### config.mk
export PLATFORM = asap7
export DESIGN_NAME = fp_mul_in_stage_flat
export DESIGN_NICKNAME = d
export VERILOG_FILES = /design/src/rtl/fp_mul_in_stage_if.sv /design/src/rtl/fp_mul_in_stage.sv /design/src/flat_wrapper.sv
export SDC_FILE = /design/constraint.sdc
export NUM_CORES = 1
export LEC_CHECK = 0
export ABC_AREA = 1
export BUFFER_PORTS_ARGS = -buffer_cell BUFx2_ASAP7_75t_R
export CORE_AREA = 0.5 0.5 18.1 18.3
export CORNER = BC
export DETAILED_ROUTE_END_ITERATION = 10
export DIE_AREA = 0 0 18.6 18.8
export HOLD_SLACK_MARGIN = 6.0
export PLACE_DENSITY = 0.92
export SLEW_MARGIN = 20
export SYNTH_ARGS = -nofsm -noshare
export SYNTH_HDL_FRONTEND = slang
export SYNTH_SLANG_ARGS = --single-unit
### constraint.sdc
# times in ps, capacitances in fF
create_clock -name clk -period 557 [get_ports clk]
set_input_delay 139.25 -clock clk [delete_from_list [all_inputs] [get_ports clk]]
set_output_delay 139.25 -clock clk [all_outputs]
set_load 5 [all_outputs]
### src/rtl/fp_mul_in_stage_if.sv
// Handshake bundle for the fp_mul operand front-end: upstream operand push side
// and downstream head-entry side with precomputed sign/bypass side-band fields.
interface fp_mul_in_stage_if;
  logic        in_valid;
  logic        in_ready;
  logic [31:0] in_a;
  logic [31:0] in_b;
  logic        out_valid;
  logic        out_ready;
  logic [31:0] out_a;
  logic [31:0] out_b;
  logic        out_sign;
  logic        out_bypass;
  logic [31:0] out_bypass_val;

  modport slave (
    input  in_valid, in_a, in_b, out_ready,
    output in_ready, out_valid, out_a, out_b, out_sign, out_bypass, out_bypass_val
  );

  modport master (
    output in_valid, in_a, in_b, out_ready,
    input  in_ready, out_valid, out_a, out_b, out_sign, out_bypass, out_bypass_val
  );
endinterface

### src/rtl/fp_mul_in_stage.sv
// Operand FIFO in front of fp_mul: classifies each pair on enqueue and stores the
// result sign plus any special-case / exponent-range bypass result alongside it.
module fp_mul_in_stage #(
  parameter int DEPTH = 4
) (
  input  logic                     clk,
  input  logic                     reset,
  fp_mul_in_stage_if.slave         bus,
  output logic [$clog2(DEPTH):0]   count
);
  localparam int AW = $clog2(DEPTH);
  localparam int CW = AW + 1;

  typedef enum logic [1:0] {CLS_ZERO, CLS_INF, CLS_NAN, CLS_NORM} op_class_e;

  typedef struct packed {
    logic [31:0] a;
    logic [31:0] b;
    logic        sign;
    logic        bypass;
    logic [31:0] bypass_val;
  } entry_t;

  function automatic op_class_e classify(input logic [31:0] x);
    if (x[30:23] == 8'd0)       return CLS_ZERO;  // denormals flush to zero
    else if (x[30:23] != 8'hFF) return CLS_NORM;
    else if (x[22:0] == 23'd0)  return CLS_INF;
    else                        return CLS_NAN;
  endfunction

  entry_t          mem_q [DEPTH];
  entry_t          in_entry;
  entry_t          head;
  logic [AW-1:0]   wr_ptr_q, wr_ptr_d;
  logic [AW-1:0]   rd_ptr_q, rd_ptr_d;
  logic [CW-1:0]   count_q, count_d;
  logic            push, pop;
  op_class_e       cls_a, cls_b;
  logic [8:0]      esum;

  // NOTE: every signal assigned in an always_comb gets a default first so no path
  // leaves it unassigned and no latch is inferred.
  always_comb begin
    cls_a               = classify(bus.in_a);
    cls_b               = classify(bus.in_b);
    esum                = {1'b0, bus.in_a[30:23]} + {1'b0, bus.in_b[30:23]};
    in_entry.a          = bus.in_a;
    in_entry.b          = bus.in_b;
    in_entry.sign       = bus.in_a[31] ^ bus.in_b[31];
    in_entry.bypass     = 1'b1;
    in_entry.bypass_val = 32'h0;

    if (cls_a == CLS_NAN || cls_b == CLS_NAN ||
        (cls_a == CLS_INF && cls_b == CLS_ZERO) ||
        (cls_a == CLS_ZERO && cls_b == CLS_INF)) begin
      in_entry.bypass_val = 32'h7FC0_0000;
    end else if (cls_a == CLS_INF || cls_b == CLS_INF) begin
      in_entry.bypass_val = {in_entry.sign, 8'hFF, 23'h0};
    end else if (cls_a == CLS_ZERO || cls_b == CLS_ZERO) begin
      in_entry.bypass_val = {in_entry.sign, 31'h0};
    end else if (esum <= 9'd127) begin
      in_entry.bypass_val = {in_entry.sign, 31'h0};
    end else if (esum >= 9'd382) begin
      // esum == 381 may still carry into exp 255 inside fp_mul; downstream owns that.
      in_entry.bypass_val = {in_entry.sign, 8'hFF, 23'h0};
    end else begin
      in_entry.bypass     = 1'b0;
    end
  end

  always_comb begin
    push     = bus.in_valid && bus.in_ready;
    pop      = bus.out_valid && bus.out_ready;
    wr_ptr_d = push ? wr_ptr_q + AW'(1) : wr_ptr_q;
    rd_ptr_d = pop  ? rd_ptr_q + AW'(1) : rd_ptr_q;
    count_d  = count_q;
    case ({push, pop})
      2'b10:   count_d = count_q + CW'(1);
      2'b01:   count_d = count_q - CW'(1);
      default: count_d = count_q;
    endcase
  end

  // NOTE: sequential state uses non-blocking assignments only, so every flop sees
  // the pre-edge value of every other flop.
  always_ff @(posedge clk) begin
    if (reset) begin
      wr_ptr_q <= '0;
      rd_ptr_q <= '0;
      count_q  <= '0;
    end else begin
      wr_ptr_q <= wr_ptr_d;
      rd_ptr_q <= rd_ptr_d;
      count_q  <= count_d;
    end
  end

  // NOTE: storage has no reset; an entry is only observable after it is written,
  // and leaving the array unreset lets it map onto plain RAM/register files.
  always_ff @(posedge clk) begin
    if (push && !reset) mem_q[wr_ptr_q] <= in_entry;
  end

  assign head               = mem_q[rd_ptr_q];
  assign bus.in_ready       = (count_q < CW'(DEPTH));
  assign bus.out_valid      = (count_q != '0);
  assign bus.out_a          = head.a;
  assign bus.out_b          = head.b;
  assign bus.out_sign       = head.sign;
  assign bus.out_bypass     = head.bypass;
  assign bus.out_bypass_val = head.bypass_val;
  assign count              = count_q;
endmodule

### src/flat_wrapper.sv
// flat-port wrapper written by rule: the top's interface ports become plain ports
module fp_mul_in_stage_flat 
#(
  parameter int DEPTH = 4
)
  (clk, reset, count, bus_in_valid, bus_in_a, bus_in_b, bus_out_ready, bus_in_ready, bus_out_valid, bus_out_a, bus_out_b, bus_out_sign, bus_out_bypass, bus_out_bypass_val);
  fp_mul_in_stage_if bus_i ();
  input  logic clk;
  input  logic reset;
  output logic [$clog2(DEPTH):0] count;
  input wire logic [$bits(bus_i.in_valid)-1:0] bus_in_valid;
  input wire logic [$bits(bus_i.in_a)-1:0] bus_in_a;
  input wire logic [$bits(bus_i.in_b)-1:0] bus_in_b;
  input wire logic [$bits(bus_i.out_ready)-1:0] bus_out_ready;
  output wire logic [$bits(bus_i.in_ready)-1:0] bus_in_ready;
  output wire logic [$bits(bus_i.out_valid)-1:0] bus_out_valid;
  output wire logic [$bits(bus_i.out_a)-1:0] bus_out_a;
  output wire logic [$bits(bus_i.out_b)-1:0] bus_out_b;
  output wire logic [$bits(bus_i.out_sign)-1:0] bus_out_sign;
  output wire logic [$bits(bus_i.out_bypass)-1:0] bus_out_bypass;
  output wire logic [$bits(bus_i.out_bypass_val)-1:0] bus_out_bypass_val;
  assign bus_i.in_valid = bus_in_valid;
  assign bus_i.in_a = bus_in_a;
  assign bus_i.in_b = bus_in_b;
  assign bus_i.out_ready = bus_out_ready;
  assign bus_in_ready = bus_i.in_ready;
  assign bus_out_valid = bus_i.out_valid;
  assign bus_out_a = bus_i.out_a;
  assign bus_out_b = bus_i.out_b;
  assign bus_out_sign = bus_i.out_sign;
  assign bus_out_bypass = bus_i.out_bypass;
  assign bus_out_bypass_val = bus_i.out_bypass_val;
  fp_mul_in_stage #(.DEPTH(DEPTH)) u_core (.clk(clk), .reset(reset), .bus(bus_i), .count(count));
endmodule
### asap7_excerpts/config.mk
# Excerpt of asap7/config.mk
# A value set with ?= is a default, which the design's own settings replace.
export DONT_USE_CELLS          = *x1p*_ASAP7* *xp*_ASAP7*
export DONT_USE_CELLS          += SDF* ICG*
export IO_PLACER_H             ?= M4
export IO_PLACER_V             ?= M5
export MIN_ROUTING_LAYER       ?= M2
export MIN_CLK_ROUTING_LAYER   ?= M4
export MAX_ROUTING_LAYER       ?= M7
### asap7_excerpts/tech.lef
# Excerpt of asap7/lef/asap7_tech_1x_201209.lef
LAYER M2
  TYPE ROUTING ;
  DIRECTION HORIZONTAL ;
  WIDTH 0.018 ;
  PITCH 0.045 0.036 ;
END M2
LAYER M3
  TYPE ROUTING ;
  DIRECTION VERTICAL ;
  PITCH 0.036 ;
  WIDTH 0.018 ;
END M3
LAYER M4
  TYPE ROUTING ;
  DIRECTION HORIZONTAL ;
  PITCH 0.048 ;
  WIDTH 0.024 ;
END M4
LAYER M5
  TYPE ROUTING ;
  DIRECTION VERTICAL ;
  PITCH 0.048 ;
  WIDTH 0.024 ;
END M5
LAYER M6
  TYPE ROUTING ;
  DIRECTION HORIZONTAL ;
  PITCH 0.064 ;
  WIDTH 0.032 ;
END M6
LAYER M7
  TYPE ROUTING ;
  DIRECTION VERTICAL ;
  PITCH 0.064 ;
  WIDTH 0.032 ;
  TYPE ROUTING ;
  DIRECTION VERTICAL ;
END M7
# Excerpt of asap7/lef/asap7sc7p5t_28_R_1x_220121a.lef
SITE asap7sc7p5t
  CLASS CORE ;
  SIZE 0.054 BY 0.270 ;
END asap7sc7p5t
### asap7_excerpts/setRC.tcl
# Excerpt of asap7/setRC.tcl
# Resistance in kohm and capacitance in fF, per um of wire. Final timing uses extracted values instead.
set_layer_rc -layer M2 -resistance 4.62311E-02 -capacitance 1.84542E-01
set_layer_rc -layer M3 -resistance 3.63251E-02 -capacitance 1.53955E-01
set_layer_rc -layer M4 -resistance 2.03083E-02 -capacitance 1.89434E-01
set_layer_rc -layer M5 -resistance 1.93005E-02 -capacitance 1.71593E-01
set_layer_rc -layer M6 -resistance 1.18619E-02 -capacitance 1.76146E-01
set_layer_rc -layer M7 -resistance 1.25311E-02 -capacitance 1.47030E-01
set_wire_rc -signal -resistance 3.23151E-02 -capacitance 1.73323E-01
set_wire_rc -clock -resistance 5.13971E-02 -capacitance 1.44549E-01
### asap7_excerpts/cells.lib
/* Excerpt of the cell library that the flow read, with its values unchanged. Cells: for some kinds
   of gate, the type with the most instances after synthesis (run 1). It also covers part of the
   worst setup path after layout (run 1). Some of that path's arcs have their delay table, with only
   the index points near the path's slews and loads. Where several tables fit an arc's edges, the
   slowest sets its delay; tables that set no delay on this path are left out. Units and nominal
   conditions, the same in each file, are given once. Everything else is left out. */
/* asap7/lib/NLDM/asap7sc7p5t_AO_RVT_FF_nldm_211120.lib.gz */
library (asap7sc7p5t_AO_RVT_FF_nldm_211120) {
  delay_model : table_lookup;
  capacitive_load_unit (1,ff);
  leakage_power_unit : "1pW";
  time_unit : "1ps";
  voltage_unit : "1V";
  input_threshold_pct_fall : 50;
  input_threshold_pct_rise : 50;
  nom_temperature : 0;
  nom_voltage : 0.77;
  output_threshold_pct_fall : 50;
  output_threshold_pct_rise : 50;
  slew_lower_threshold_pct_fall : 10;
  slew_lower_threshold_pct_rise : 10;
  slew_upper_threshold_pct_fall : 90;
  slew_upper_threshold_pct_rise : 90;
  operating_conditions (PVT_0P77V_0C) {
    process : 1;
    temperature : 0;
    voltage : 0.77;
  }
  lu_table_template (delay_template_7x7_x1) {
    variable_1 : input_net_transition;
    variable_2 : total_output_net_capacitance;
  }
  cell (AO21x1_ASAP7_75t_R) {
    area : 0.08748;
    leakage_power () {
      value : 82.0151;
    }
    pin (Y) {
      direction : output;
      function : "(A1 * A2) + (B)";
      timing () {
        related_pin : "B";
        timing_sense : positive_unate;
        timing_type : combinational;
        when : "(!A1 * A2)";
        cell_fall (delay_template_7x7_x1) {
          index_1 ("10, 20");
          index_2 ("0.72, 1.44");
          values ( \
            "16.1007, 18.2854", \
            "18.1893, 20.3957" \
          );
        }
      }
    }
    pin (A1) {
      direction : input;
      capacitance : 0.620008;
      rise_capacitance : 0.620008;
      fall_capacitance : 0.611597;
    }
    pin (A2) {
      direction : input;
      capacitance : 0.634173;
      rise_capacitance : 0.634173;
      fall_capacitance : 0.634001;
    }
    pin (B) {
      direction : input;
      capacitance : 0.634463;
      rise_capacitance : 0.626818;
      fall_capacitance : 0.634463;
    }
  }
}
/* asap7/lib/NLDM/asap7sc7p5t_INVBUF_RVT_FF_nldm_220122.lib.gz */
library (asap7sc7p5t_INVBUF_RVT_FF_nldm_211120) {
  lu_table_template (delay_template_7x7_x1) {
    variable_1 : input_net_transition;
    variable_2 : total_output_net_capacitance;
  }
  cell (BUFx16f_ASAP7_75t_R) {
    area : 0.32076;
    pin (Y) {
      direction : output;
      function : "A";
      timing () {
        related_pin : "A";
        timing_sense : positive_unate;
        timing_type : combinational;
        cell_fall (delay_template_7x7_x1) {
          index_1 ("40, 80, 160");
          index_2 ("46.08, 92.16");
          values ( \
            "32.7089, 40.966", \
            "40.2297, 48.6164", \
            "50.755, 59.3218" \
          );
        }
      }
    }
    pin (A) {
      direction : input;
      capacitance : 2.5975;
      rise_capacitance : 2.59713;
      fall_capacitance : 2.5975;
    }
  }
}
/* asap7/lib/NLDM/asap7sc7p5t_SIMPLE_RVT_FF_nldm_211120.lib.gz */
library (asap7sc7p5t_SIMPLE_RVT_FF_nldm_250407) {
  lu_table_template (delay_template_7x7) {
    variable_1 : input_net_transition;
    variable_2 : total_output_net_capacitance;
  }
  cell (NAND2x1_ASAP7_75t_R) {
    area : 0.08748;
    pin (Y) {
      direction : output;
      function : "(!A) + (!B)";
      timing () {
        related_pin : "A";
        timing_sense : negative_unate;
        timing_type : combinational;
        cell_rise (delay_template_7x7) {
          index_1 ("10, 20, 40");
          index_2 ("2.88, 5.76, 11.52");
          values ( \
            "15.3268, 23.0008, 38.2052", \
            "18.764, 26.4519, 41.6977", \
            "24.8797, 33.49, 48.736" \
          );
        }
      }
    }
    pin (A) {
      direction : input;
      capacitance : 1.07898;
      rise_capacitance : 1.07898;
      fall_capacitance : 1.04531;
    }
    pin (B) {
      direction : input;
      capacitance : 1.08055;
      rise_capacitance : 1.07894;
      fall_capacitance : 1.08055;
    }
  }
  cell (NOR2x1_ASAP7_75t_R) {
    area : 0.08748;
    cell_leakage_power : 45.8729;
    leakage_power () {
      value : 45.8729;
    }
    pin (Y) {
      direction : output;
      function : "(!A * !B)";
    }
    pin (A) {
      direction : input;
      capacitance : 1.08944;
      rise_capacitance : 1.05275;
      fall_capacitance : 1.08944;
    }
    pin (B) {
      direction : input;
      capacitance : 1.10419;
      rise_capacitance : 1.10419;
      fall_capacitance : 1.10223;
    }
  }
}
/* asap7/lib/NLDM/asap7sc7p5t_SEQ_RVT_FF_nldm_220123.lib */
library (asap7sc7p5t_SEQ_RVT_FF_nldm_220123) {
  lu_table_template (delay_template_7x7) {
    variable_1 : input_net_transition;
    variable_2 : total_output_net_capacitance;
  }
  cell (DFFHQNx1_ASAP7_75t_R) {
    area : 0.2916;
    leakage_power () {
      value : 150.698;
    }
    pin (QN) {
      direction : output;
      function : "IQN";
    }
    pin (CLK) {
      direction : input;
      capacitance : 0.52201;
      rise_capacitance : 0.517449;
      fall_capacitance : 0.52201;
    }
    pin (D) {
      direction : input;
      capacitance : 0.62135;
      rise_capacitance : 0.62135;
      fall_capacitance : 0.619256;
    }
    ff (IQN,IQNN) {
      clocked_on : "CLK";
      next_state : "!D";
    }
  }
  cell (DFFHQNx3_ASAP7_75t_R) {
    area : 0.32076;
    pin (QN) {
      direction : output;
      function : "IQN";
      timing () {
        related_pin : "CLK";
        timing_sense : non_unate;
        timing_type : rising_edge;
        cell_fall (delay_template_7x7) {
          index_1 ("10, 20, 40");
          index_2 ("1.44, 2.88, 5.76");
          values ( \
            "47.4838, 50.7415, 56.0784", \
            "50.23, 53.4892, 58.8273", \
            "54.1743, 57.4321, 62.7642" \
          );
        }
      }
    }
    pin (CLK) {
      direction : input;
      capacitance : 0.522174;
      rise_capacitance : 0.518012;
      fall_capacitance : 0.522174;
    }
    pin (D) {
      direction : input;
      capacitance : 0.621641;
      rise_capacitance : 0.621641;
      fall_capacitance : 0.619516;
    }
    ff (IQN,IQNN) {
      clocked_on : "CLK";
      next_state : "!D";
    }
  }
}
**After elaboration in Yosys (flattened, before gate mapping)**

Memories as Yosys holds them, arrays and structs flattened. A register that Yosys moved wholly into a read port is not among the register bits.
Index checks and enable logic that the tools add are counted.

- Word-level logic and storage cells: 61
- Register bits: 7
- Memories kept: 1
- Bits in latches: 0
- Bits of input ports: 68
- Bits in writable memories: 392
- Output and inout port bits: 103
- ROM bits: 0

Memory list:

| name | words | width | rd ports | clocked after Yosys merged registers in | wr ports | RTL line | text |
|---|---|---|---|---|---|---|---|
| u_core.mem_q | 4 | 98 | 1 | 1 | 1 | fp_mul_in_stage.sv:31 | `entry_t mem_q [DEPTH];` |

- Mux-type cells: 21
- Reduce and logical (&&, ||, !) cells: 19
- $mul: 0
- Bitwise gates (word level): 1
- Order comparisons: 3
- $add $sub $neg: 5
- Eq/ne operators: 8
- Divide/modulo/power cells: 0
- Shift operators: 0

Operators with widths:

| operator | number |
|---|---|
| 32-bit two-way mux | 5 |
| 23-bit zero test | 2 |
| 8-bit zero test | 2 |
| 2-bit two-way mux | 8 |
| 8-bit != test (second input constant) | 2 |
| 8-bit by 8-bit adder with 9-bit output | 1 |
| 9-bit greater-or-equal comparator (second input constant) | 1 |
| 9-bit by 7-bit <= comparator with 1-bit output (second input constant) | 1 |
| 1-bit two-way mux | 7 |
| 2-bit by 1-bit equality test with 1-bit output (second input constant) | 3 |
| 2-bit equality test (second input constant) | 3 |
| 3-bit case mux with 2 select lines | 1 |
| 1-bit logical AND | 5 |
| 1-bit logical OR | 5 |
| 2-bit by 1-bit adder with 2-bit output (second input constant) | 2 |
| 2-bit zero test | 2 |
| 3-bit by 1-bit adder with 3-bit output (second input constant) | 1 |
| 3-bit < comparator (second input constant) | 1 |
| 3-bit nonzero test | 1 |
| 3-bit by 1-bit subtractor with 3-bit output (second input constant) | 1 |
| 2-bit nonzero test | 1 |
| 1-bit zero test | 1 |
| 1-bit bitwise XOR | 1 |

**Logic depth before layout (Yosys ltp)**

Gate-level depths: netlist (run 1).

- Depth in word-level cells: 9
- Mapped depth: 14

**Worst setup path before layout (run 1)**

OpenSTA, ideal clock, no wires.

- Kind: input -> register
- Start: input bus_in_a[23]
- End: memory u_core.mem_q[0][31] (netlist bit)
- Stages on the path: 14
- Path slack: 215.2 ps
- Buffers on the path: 1
- Arrival time: 326.9 ps
- Data required time: 542.0 ps
- Path through: BUFx3 NAND2x2 INVx2 FAx1 AOI21x1 OAI21x1 OAI21x1 NAND2x1 OAI21x1 NOR2x1 AOI21x1 OAI21x1 NAND2x2 AOI21x1

- Longest elaborated chain between the ends: 8

Ends and longest elaborated chain:

| item | RTL line | text |
|---|---|---|
| start, declared | flat_wrapper.sv:12 | `input wire logic [$bits(bus_i.in_a)-1:0] bus_in_a;` |
| parallel branches: the longest is 7 deep, another holds 8-bit by 8-bit adder with 9-bit output | -- |  |
| 32-bit two-way mux (*) | fp_mul_in_stage.sv:53 | `if (cls_a == CLS_NAN \|\| cls_b == CLS_NAN \|\|` |
| end, declared | fp_mul_in_stage.sv:31 |  |

Mark *: on every way between the ends.

**The excerpt's cells in the synthesized netlist (run 1)**

Instances and area:

| cell | number | area of all instances (um^2) |
|---|---|---|
| AO21x1 | 547 | 47.852 |
| NOR2x1 | 317 | 27.731 |
| DFFHQNx1 | 285 | 83.106 |
| NAND2x1 | 105 | 9.185 |
| other types (30) | 302 | 25.894 |
| total | 1556 | 193.768 |

**Cell delays on the worst setup path of the routed design (run 1)**

With extracted wires. A load is pins plus wire; the timer also models wire resistance, so a delay can differ from the table's value at that load.

- Kind: register -> output
- Launch clock arrival: 74.5 ps

Arc by arc:

| cell | arc | transitions | wire delay to the input (ps) | input slew (ps) | fanout | output load (fF) | arc delay (ps) |
|---|---|---|---|---|---|---|---|
| DFFHQNx3 | CLK -> QN | rise -> fall | 0.0 | 12.3 | 2 | 3.32 | 52.2 |
| BUFx6f | A -> Y | fall -> fall | 0.1 | 22.5 | 62 | 53.04 | 21.7 |
| BUFx16f | A -> Y | fall -> fall | 24.9 | 95.8 | 77 | 64.48 | 36.3 |
| AO21x1 | A2 -> Y | fall -> fall | 34.3 | 111.8 | 1 | 0.85 | 30.0 |
| AO21x1 | B -> Y | fall -> fall | 0.1 | 10.0 | 1 | 1.10 | 17.2 |
| NAND2x1 | A -> Y | fall -> rise | 0.1 | 11.9 | 8 | 5.81 | 22.9 |
| BUFx2 | A -> Y | rise -> rise | 1.7 | 41.8 | 1 | 5.24 | 26.5 |

- Arrival time: 342.9 ps
- Data required time: 417.8 ps
- Path slack: 74.9 ps

==> out/qor.csv, run 1 <==
stage,metric,value,unit
detailed_routing,drtPass1Iterations,4,
global_routing,grt_pass1_wl,5.70,mm
setup_path,cp.arrival,343,ps
sta,maxSlewHeadroom,21.1,%
setup_path,reg2reg_to,u_core.mem_q[3][31],
sta,period_needed,482,ps
setup_path,cp-endpoint,bus_out_bypass_val[28],
clocking,clkSlewWorstSetupHoldPaths,13,ps
sta,period_share,86.6,%
logic_synthesis,synth_flop_cell,DFFHQNx1,
pwr,switching_power,0.910,mW
logic_synthesis,syn_avg_cell_area,0.125,µm²
logic_synthesis,synth_cells,1556,
floorplan,die_height,18.8,µm
setup_path,worstPathRequired,418,ps
final_layout,layout_common_cells,"547 x AO21x1, 317 x NOR2x1, 283 x DFFHQNx1",
sta,clock_skew,4.97,ps
sta,fmax,2070,MHz
clocking,cts_setup_buffers,0,
clocking,cts_tree,done,
global_routing,grt_usage,12.2,%
global_routing,gr-total-overflow,0,
setup_path,startpoint_type,flip-flop,
final_layout,multi_input_area,97.2,µm²
detailed_routing,wirelength,3.51,mm
sta,rsz0062_at_grt,false,
clocking,worstSkewPairLatency,75,ps
logic_synthesis,syn-cell-area,194,µm²
setup_path,end_kind,output port,
worst_hold_path,hp-class,flip-flop to flip-flop,
clocking,cts_repair_resize_count,0,
floorplan,initial_core_util,62.9,%
sta,drv_slew,0,
final_layout,syn_to_final_growth,7.34,%
detailed_routing,route.detailed.drc,0,
detailed_routing,routed_via_density,7.37,
logic_synthesis,yosysWarnings,1,
detailed_routing,routedWlPerCell,1.98,µm
placed_design,gp_congestion,0.534,
pwr,power,2.91,mW
setup_path,crit_type,flip-flop to output port,
pwr,power_frac_seq,47.0,%
pwr,p_int,2.00,mW
logic_synthesis,synthDistinctLibCells,34,
final_layout,seqCellArea,83.1,µm²
detailed_routing,drt_iter0_markers,289,
setup_path,r2r_start,u_core.count[2],
placed_design,placed_cell_area,200,µm²
clocking,cts_root_buf,BUFx4,
pwr,swShare,31.3,%
clocking,ctsHoldBuffers,0,
pwr,p_per_area,14000,mW/mm²
detailed_routing,ant_nets,0,
pwr,pwr-share-clk,20.3,%
clocking,cts_buffer_depth,3,
logic_synthesis,yosysSeqAreaShare,42.9,%
sta,setup_viol,0,
final_layout,layout_commonest_cell,AO21x1,
final_layout,fin_nets,1693,
setup_path,r2r_slack,243,ps
floorplan,ioPinCount,171,
global_routing,grt_pass1_vias,12400,
floorplan,die_x,18.6,µm
logic_synthesis,async_flop_share,0,%
sta,hold_viol_final,0,
final_layout,n_antenna_cell,0,
sta,setup_tns,0,ps
final_layout,final_area,208,µm²
pwr,power.leakage,122,nW
final_layout,drive_above_1_share,16.3,%
clocking,numCtsBuffers,30,
floorplan,row_count,65,
global_routing,grt_max_degree,139,
placed_design,placed_cells,1721,
final_layout,nFillCells,1529,
setup_path,crit_path_max_fanout,77,
sta,tightest_slew,253,ps
job,maxCapViolCount,0,
placed_design,dp_hpwl,2.27,mm
final_layout,stdcell_count,1777,
pwr,ir_worst_vdd,0.00317,V
placed_design,io_buffers,148,
status,status,"finished, final reports clean",
clocking,clkSinkCount,285,
clocking,htree_num_levels,1,
logic_synthesis,ys_ff_latch,285,
floorplan,die_area,350,µm²
pwr,combPwrFrac,32.8,%
detailed_routing,vias,13100,
setup_path,rr_worst_depth,6,
floorplan,core,308,µm²
routing by layer:
| metal | track usage (%) | routed length (µm) | up-vias |
|---|---|---|---|
| M3 | 25.3 | 1720 | 821 |
| M5 | 2.86 | 133 | 0 |
| M6 | 0 | 0 | 0 |
| M2 | 28.8 | 1300 | 6888 |
| M4 | 2.29 | 366 | 153 |
| M7 | 0 | 0 | - |
| M1 | - | - | 5233 |
sequential cells by signal, indices dropped and copies added, names as in the netlist, named ones only:
register,count
u_core.count,3
u_core.mem_q,276
u_core.rd_ptr_q,2
u_core.wr_ptr_q,2
worst min-delay path by stage:
stage                                endpoint  cells after the start                start  slack (ps)
final                     u_core.mem_q[3][32]                      2  u_core.mem_q[3][32]          45
after global routing      u_core.mem_q[3][32]                      2  u_core.mem_q[3][32]          46
after CTS                 u_core.mem_q[3][32]                      2  u_core.mem_q[3][32]          46
after detailed placement  u_core.mem_q[3][32]                      2  u_core.mem_q[3][32]          45
after global placement    u_core.mem_q[3][31]                      2  u_core.mem_q[3][31]          46
after floorplan           u_core.mem_q[3][32]                      2  u_core.mem_q[3][32]          42
cell families after synthesis:
logic type | count (synthesis) | share of synthesized area (%)
xor+xnor | 7 | 0.587
flops | 285 | 42.9
fa+ha+maj | 1 | 0.105
simple gates | 475 | 22.0
buf+inv | 198 | 7.15
other cells | 1 | 0.0226
compound gates | 589 | 27.2
power groups by stage:
stage | sequential, mW | combinational (mW) | clock (mW)
after floorplan | 1.37 | 0.816 | 0
after global routing | 1.38 | 0.991 | 0.613
final | 1.36 | 0.953 | 0.589
after CTS | 1.36 | 0.951 | 0.590
after detailed placement | 1.39 | 0.945 | 0
after global placement | 1.38 | 0.934 | 0
worst max-delay path, stage by stage, from the launching register on:
cell and delay, ps:
DFFHQNx3 52, BUFx6f 22, BUFx16f 36, AO21x1 30
AO21x1 17, NAND2x1 23, BUFx2 27
area by class of cell:
cell class	count	area share (%)
multi-input cells	1072	46.8
inverters	49	1.10
repair buffers	164	6.25
clock buffers	54	3.60
well taps	130	1.82
clock inverters	1	0.0351
tie cells	22	0.463
flip-flops and latches	285	40.0
synth_stat cells (3+ instances only):
master    count  area [µm²]
XOR2x2        5       0.802
AOI21x1      16        1.87
AO21x1      547        47.9
DFFHQNx1    285        83.1
OR2x2         5       0.437
OAI21x1      17        1.98
NOR3x1        4       0.642
NAND2x1     105        9.19
INVx2         3       0.175
NOR2x1      317        27.7
BUFx3         3       0.262
BUFx2       136        9.91
AND2x2        9       0.787
NAND2x2       7        1.02
OR4x1         5       0.510
AND3x1       14        1.22
OA21x2        6       0.612
BUFx6f        9        1.31
INVx1        44        1.92
metrics by stage:
step	hold WS (ps)	utilization [%]	setup slack, ps
after CTS	45.5	67.4	106
after global placement	45.6	65.0	174
final	44.7	67.5	74.9
after detailed placement	45.2	65.0	164
after global routing	46.4	67.5	74.8
after floorplan	42.2	-	215
(Power assumes the default switching activity.)
==> run 2, diff against run 1 <==
--- a/config.mk
+++ b/config.mk
@@ -5,14 +5,13 @@
 export SDC_FILE = /design/constraint.sdc
 export NUM_CORES = 1
 export LEC_CHECK = 0
-export ABC_AREA = 1
-export BUFFER_PORTS_ARGS = -buffer_cell BUFx2_ASAP7_75t_R
-export CORE_AREA = 0.5 0.5 18.1 18.3
+export CORE_AREA = 0.5 0.5 24.4 24.6
 export CORNER = BC
 export DETAILED_ROUTE_END_ITERATION = 10
-export DIE_AREA = 0 0 18.6 18.8
+export DIE_AREA = 0 0 24.9 25.1
+export DONT_BUFFER_PORTS = 1
 export HOLD_SLACK_MARGIN = 6.0
-export PLACE_DENSITY = 0.92
+export PLACE_DENSITY = 0.57
 export SLEW_MARGIN = 20
 export SYNTH_ARGS = -nofsm -noshare
 export SYNTH_HDL_FRONTEND = slang
==> run 2 against run 1 <==
Against the previous run:
- clock power is 3.6% higher
- power is 1.6% lower
- area after synthesis is 1.5% higher
- combinational power is 4.0% lower
- non-clock buffer count is 146 lower
- first-iteration DRC count is 22% lower
- register-to-register slack better by 7 ps
- sequential share of layout area is 1.4 points higher
- synthesized cell count is 3.7% higher
- global-route usage is 4.1 points lower
- largest power group unchanged
- highest routed layer unchanged
==> out/qor.csv, run 2 <==
stage,metric,value,unit
status,status,"finished, final reports clean",
worst_hold_path,hp-class,flip-flop to flip-flop,
floorplan,die_height,25.1,µm
global_routing,grt_busiest_layer,M2,
logic_synthesis,async_flop_share,0,%
placed_design,dp_hpwl,2.74,mm
floorplan,ioPinCount,171,
clocking,ctsHoldBuffers,0,
sta,fin_hold_ws,45.1,ps
final_layout,drive_above_1_share,20.8,%
placed_design,io_buffers,0,
final_layout,fin_nets,1590,
final_layout,largest_reg_flops,276,
pwr,power,2.86,mW
clocking,cts_repair_resize_count,0,
detailed_routing,ant_nets,0,
global_routing,use_m4,3.23,%
setup_path,end_kind,output port,
setup_path,r2r_slack,250,ps
sta,fmax,2180,MHz
detailed_routing,routedWlPerCell,2.50,µm
logic_synthesis,syn-cell-area,197,µm²
final_layout,stdcell_count,1708,
logic_synthesis,yosys.area.top_type,DFFHQNx1,
clocking,cts_root_buf,BUFx8,
detailed_routing,vias,12600,
global_routing,gr-total-overflow,0,
detailed_routing,drtPass1Iterations,4,
job,maxCapViolCount,0,
sta,maxSlewHeadroom,30.4,%
detailed_routing,drt_iter0_markers,226,
floorplan,die_x,24.9,µm
final_layout,layout_commonest_cell,AO21x1,
global_routing,grt_usage,8.08,%
sta,drv_slew,0,
floorplan,core,572,µm²
clocking,cts_buffer_depth,3,
placed_design,gp_congestion,0.525,
final_layout,top_register,u_core.mem_q,
global_routing,grt_pass1_wl,6.44,mm
floorplan,row_count,89,
setup_path,startpoint_type,flip-flop,
floorplan,die_area,625,µm²
clocking,htree_num_levels,1,
clocking,clkSinkCount,285,
logic_synthesis,syn_avg_cell_area,0.122,µm²
setup_path,cp.arrival,320,ps
detailed_routing,wirelength,4.28,mm
clocking,worstSkewPairLatency,65,ps
global_routing,grt_pass1_vias,11500,
logic_synthesis,ys_top_cells_by_area,"DFFHQNx1 42%, AO21x1 18%, NOR2x1 9.2%",
sta,clock_skew,3.06,ps
clocking,numCtsBuffers,17,
placed_design,placed_cells,1680,
final_layout,n_antenna_cell,0,
sta,setup_viol,0,
logic_synthesis,synth.most_common_cell,AO21x1,
setup_path,crit_path_max_fanout,49,
logic_synthesis,synth_top_area_share,42.2,%
sta,period_needed,459,ps
clocking,cts_tree,done,
detailed_routing,route.detailed.drc,0,
clocking,cts_setup_buffers,0,
sta,period_share,82.4,%
sta,rsz0062_at_grt,false,
final_layout,layout_common_cells,"397 x AO21x1, 283 x DFFHQNx1, 207 x NOR2x1",
sta,hold_viol_final,0,
logic_synthesis,yosysSeqAreaShare,42.2,%
final_layout,syn_to_final_growth,2.17,%
global_routing,use_m3,16.5,%
logic_synthesis,yosysWarnings,1,
logic_synthesis,ys_ff_latch,285,
detailed_routing,routed_via_density,7.36,
clocking,clkSlewWorstSetupHoldPaths,14,ps
pwr,ir_worst_vdd,0.00331,V
setup_path,crit_type,flip-flop to output port,
global_routing,grt_max_degree,71,
pwr,power.leakage,124,nW
logic_synthesis,synth_cells,1614,
logic_synthesis,netlist_top_cells_count,"397 x AO21x1, 285 x DFFHQNx1, 207 x NOR2x1, 150 x INVx1, 141 x BUFx2",
floorplan,initial_core_util,34.4,%
logic_synthesis,synth_flop_cell,DFFHQNx1,
logic_synthesis,synthDistinctLibCells,39,
sta,tightest_slew,223,ps
sta,setup_tns,0,ps
global_routing,use_m2,18.3,%
pwr,p_per_area,14200,mW/mm²
setup_path,worstPathRequired,418,ps
## run 2: where the power goes
group | switching, mW | internal, mW | total, mW
Clock | 0.288 | 0.322 | 0.610
Sequential | 0.157 | 1.18 | 1.34
Combinational | 0.485 | 0.431 | 0.915
Total | 0.930 | 1.93 | 2.86
## run 2: layout make-up
cell class / instances / area [µm²]
Tie cell: 22 / 0.962
Clock inverter: 4 / 0.685
Inverter: 151 / 6.63
Tap cell: 178 / 5.19
Fill cell: 2643 / 371
Clock buffer: 24 / 6.30
Sequential cell: 285 / 83.1
Timing Repair Buffer: 18 / 2.04
Multi-Input combinational cell: 1026 / 96.1
## run 2: path summary, 6_finish.rpt
path / from / end / cells past startpoint
worst min register to register: u_core.mem_q[3][57] / u_core.mem_q[3][57] / 2
worst max-delay path: flip-flop / bus_out_a[22] / 3
worst min-delay path: u_core.mem_q[3][57] / u_core.mem_q[3][57] / 2
worst max register to register: u_core.count[2] / u_core.mem_q[3][81] / 5
## run 2: worst max-delay path, cell delays in order, from the launching register on
cell,delay [ps]
DFFHQNx3,100
BUFx6f,40
OA211x2,44
AO21x1,27
## run 2: kinds of logic (layout without fill, tap and decap cells)
logic type      count (synthesis)  after routing  share of synthesized area (%)
xor+xnor                       17             17                           1.41
buf+inv                       302            197                           9.12
flops                         285            285                           42.2
other cells                     1             22                         0.0222
compound gates                510            510                           24.5
fa+ha+maj                       4              4                          0.304
simple gates                  495            495                           22.4
## run 2: stage by stage
| step | util [%] | area, µm² | worst slack, ps |
|---|---|---|---|
| after global routing | 35.1 | 201 | 92.6 |
| final | 35.1 | 201 | 97.8 |
| after CTS | 35.1 | 201 | 110 |
| after detailed placement | 33.9 | 194 | 184 |
| after global placement | 33.9 | 194 | 184 |
| after floorplan | - | 198 | 230 |
## run 2: routing by layer
layer | up-vias | wire length [µm]
M7 | - | 0
M6 | 0 | 0
M5 | 0 | 108
M4 | 117 | 404
M3 | 519 | 2050
M2 | 6903 | 1720
M1 | 5032 | -
==> run 3, diff against run 2 <==
--- a/config.mk
+++ b/config.mk
@@ -11,7 +11,7 @@
 export DIE_AREA = 0 0 24.9 25.1
 export DONT_BUFFER_PORTS = 1
 export HOLD_SLACK_MARGIN = 6.0
-export PLACE_DENSITY = 0.57
+export PLACE_DENSITY = 0.59
 export SLEW_MARGIN = 20
 export SYNTH_ARGS = -nofsm -noshare
 export SYNTH_HDL_FRONTEND = slang
==> constraint.sdc (replaced) <==
# times in ps, capacitances in fF
create_clock -name clk -period 378 [get_ports clk]
set_input_delay 94.5 -clock clk [delete_from_list [all_inputs] [get_ports clk]]
set_output_delay 94.5 -clock clk [all_outputs]
set_load 5 [all_outputs]
==> run 3 against run 2 <==
Against the previous run:
- the flow now finishes with violations (negative setup slack)
- setup slack got worse by 99 ps
- register-to-register slack lost 140 ps
- sequential cell count stayed put
- worst hold slack got worse by 19 ps
- final cell count is 0.53% higher
- critical path depth is the same
==> out/qor.csv, run 3 (synthesis results as in run 2) <==
stage,metric,value,unit
sta,drv_slew,0,
sta,setup_tns,-1.31,ps
pwr,power,4.27,mW
detailed_routing,vias,12700,
final_layout,n_antenna_cell,0,
floorplan,initial_core_util,34.4,%
final_layout,largest_reg_flops,276,
placed_design,io_buffers,0,
sta,tightest_slew,167,ps
final_layout,post-route-util,35.4,%
setup_path,startpoint_type,flip-flop,
worst_hold_path,hp-class,input pin to flip-flop,
floorplan,die_x,24.9,µm
placed_design,placed_cells,1689,
floorplan,core,572,µm²
sta,maxSlewHeadroom,47.9,%
final_layout,drive_above_1_share,21.3,%
final_layout,final_area,203,µm²
final_layout,top_register,u_core.mem_q,
global_routing,grt_pass1_wl,6.32,mm
final_layout,multi_input_area,96.1,µm²
setup_path,reg2reg_to,u_core.mem_q[3][82],
clocking,worstSkewPairLatency,65,ps
setup_path,r2r_slack,110,ps
clocking,cts_tree,done,
detailed_routing,drt_iter0_markers,243,
detailed_routing,drtPass1Iterations,4,
status,status,"complete, but fails checks",
sta,period_needed,379,ps
sta,finalWorstSetupSlack,-1.02,ps
worst_hold_path,worstHoldStart,bus_in_a[19],
setup_path,worstPathRequired,284,ps
final_layout,stdcell_count,1717,
status,violations,negative setup slack,
floorplan,die_area,625,µm²
placed_design,gp_congestion,0.535,
setup_path,rr_worst_depth,5,
final_layout,layout_common_cells,"397 x AO21x1, 283 x DFFHQNx1, 207 x NOR2x1",
detailed_routing,routedWlPerCell,2.44,µm
clocking,cts_root_buf,BUFx8,
placed_design,dp_hpwl,2.77,mm
setup_path,crit_path_max_fanout,96,
floorplan,row_count,89,
clocking,clkSlewWorstSetupHoldPaths,19,ps
clocking,numCtsBuffers,16,
sta,clock_skew,4.83,ps
placed_design,placed_cell_area,196,µm²
sta,setup_viol,2,
clocking,htree_num_levels,1,
detailed_routing,ant_nets,0,
sta,hold_viol_final,0,
floorplan,die_height,25.1,µm
final_layout,syn_to_final_growth,3.05,%
sta,fin_hold_ws,26.4,ps
sta,rsz0062_at_grt,false,
job,maxCapViolCount,0,
clocking,clkSinkCount,285,
setup_path,end_kind,output port,
setup_path,crit_type,flip-flop to output port,
global_routing,grt_usage,7.90,%
pwr,p_per_area,21100,mW/mm²
worst_hold_path,min_to,u_core.mem_q[1][85],
detailed_routing,routed_via_density,7.38,
final_layout,fin_nets,1598,
placed_design,dpl_worst_slack,80.8,ps
detailed_routing,wirelength,4.19,mm
global_routing,gr-total-overflow,0,
global_routing,grt_pass1_vias,11500,
clocking,cts_setup_buffers,0,
final_layout,layout_commonest_cell,AO21x1,
detailed_routing,route.detailed.drc,0,
final_layout,nFillCells,2661,
sta,period_share,100,%
setup_path,cp.arrival,285,ps
global_routing,grt_max_degree,97,
pwr,power.leakage,127,nW
floorplan,ioPinCount,171,
clocking,cts_buffer_depth,3,
setup_path,r2r_start,u_core.count[2],
worst_hold_path,whs_path_depth,1,
sta,fmax,2640,MHz
final_layout,seqCellArea,83.1,µm²
pwr,ir_worst_vdd,0.00471,V
-- run 3: cell count changes in the layout (fill, tap and decap cells not counted), sizes merged --
cell     previous run  this run
BUF                42        51
CKINVDC             1         0
INV               154       155
-- run 3: where the power goes --
part           total, mW  switching (mW)  internal, mW
registers           1.96           0.224          1.74
clock network      0.935           0.411         0.524
logic               1.38           0.726         0.650
-- run 3: critical path: stages (launching register included) --
cell and delay, ps:
DFFHQNx3 66, BUFx24 32, OA211x2 48, AO21x1 29
-- run 3: final cells by class --
| type | instances | area share, % |
|---|---|---|
| clock buffers | 24 | 3.40 |
| clock inverters | 4 | 0.158 |
| inverters | 151 | 3.27 |
| multi-input cells | 1026 | 47.4 |
| flip-flops and latches | 285 | 41.0 |
| well taps | 178 | 2.56 |
| tie cells | 22 | 0.475 |
| repair buffers | 27 | 1.74 |
-- run 3: routing by layer --
metal,GRT usage [%],wire [µm]
M2,17.7,1660
M7,0,0
M3,16.1,2010
M6,0,0
M5,1.35,108
M4,3.31,417
-- run 3: what timing repair did --
action	CTS	global route
hold buffers	0	0
gates resized for setup	0	0
endpoints found under the setup margin	0	12
-- run 3: how the worst max path moves through the flow --
stage,startpoint,to,slack [ps]
finish,flip-flop,bus_out_a[31],-1
global route,flip-flop,bus_out_a[21],8
CTS,flip-flop,bus_out_bypass_val[29],25
detailed placement,bus_in_b[8],u_core.mem_q[1][31],81
global placement,bus_in_b[8],u_core.mem_q[1][31],81
floorplan,bus_in_b[30],u_core.mem_q[2][31],96
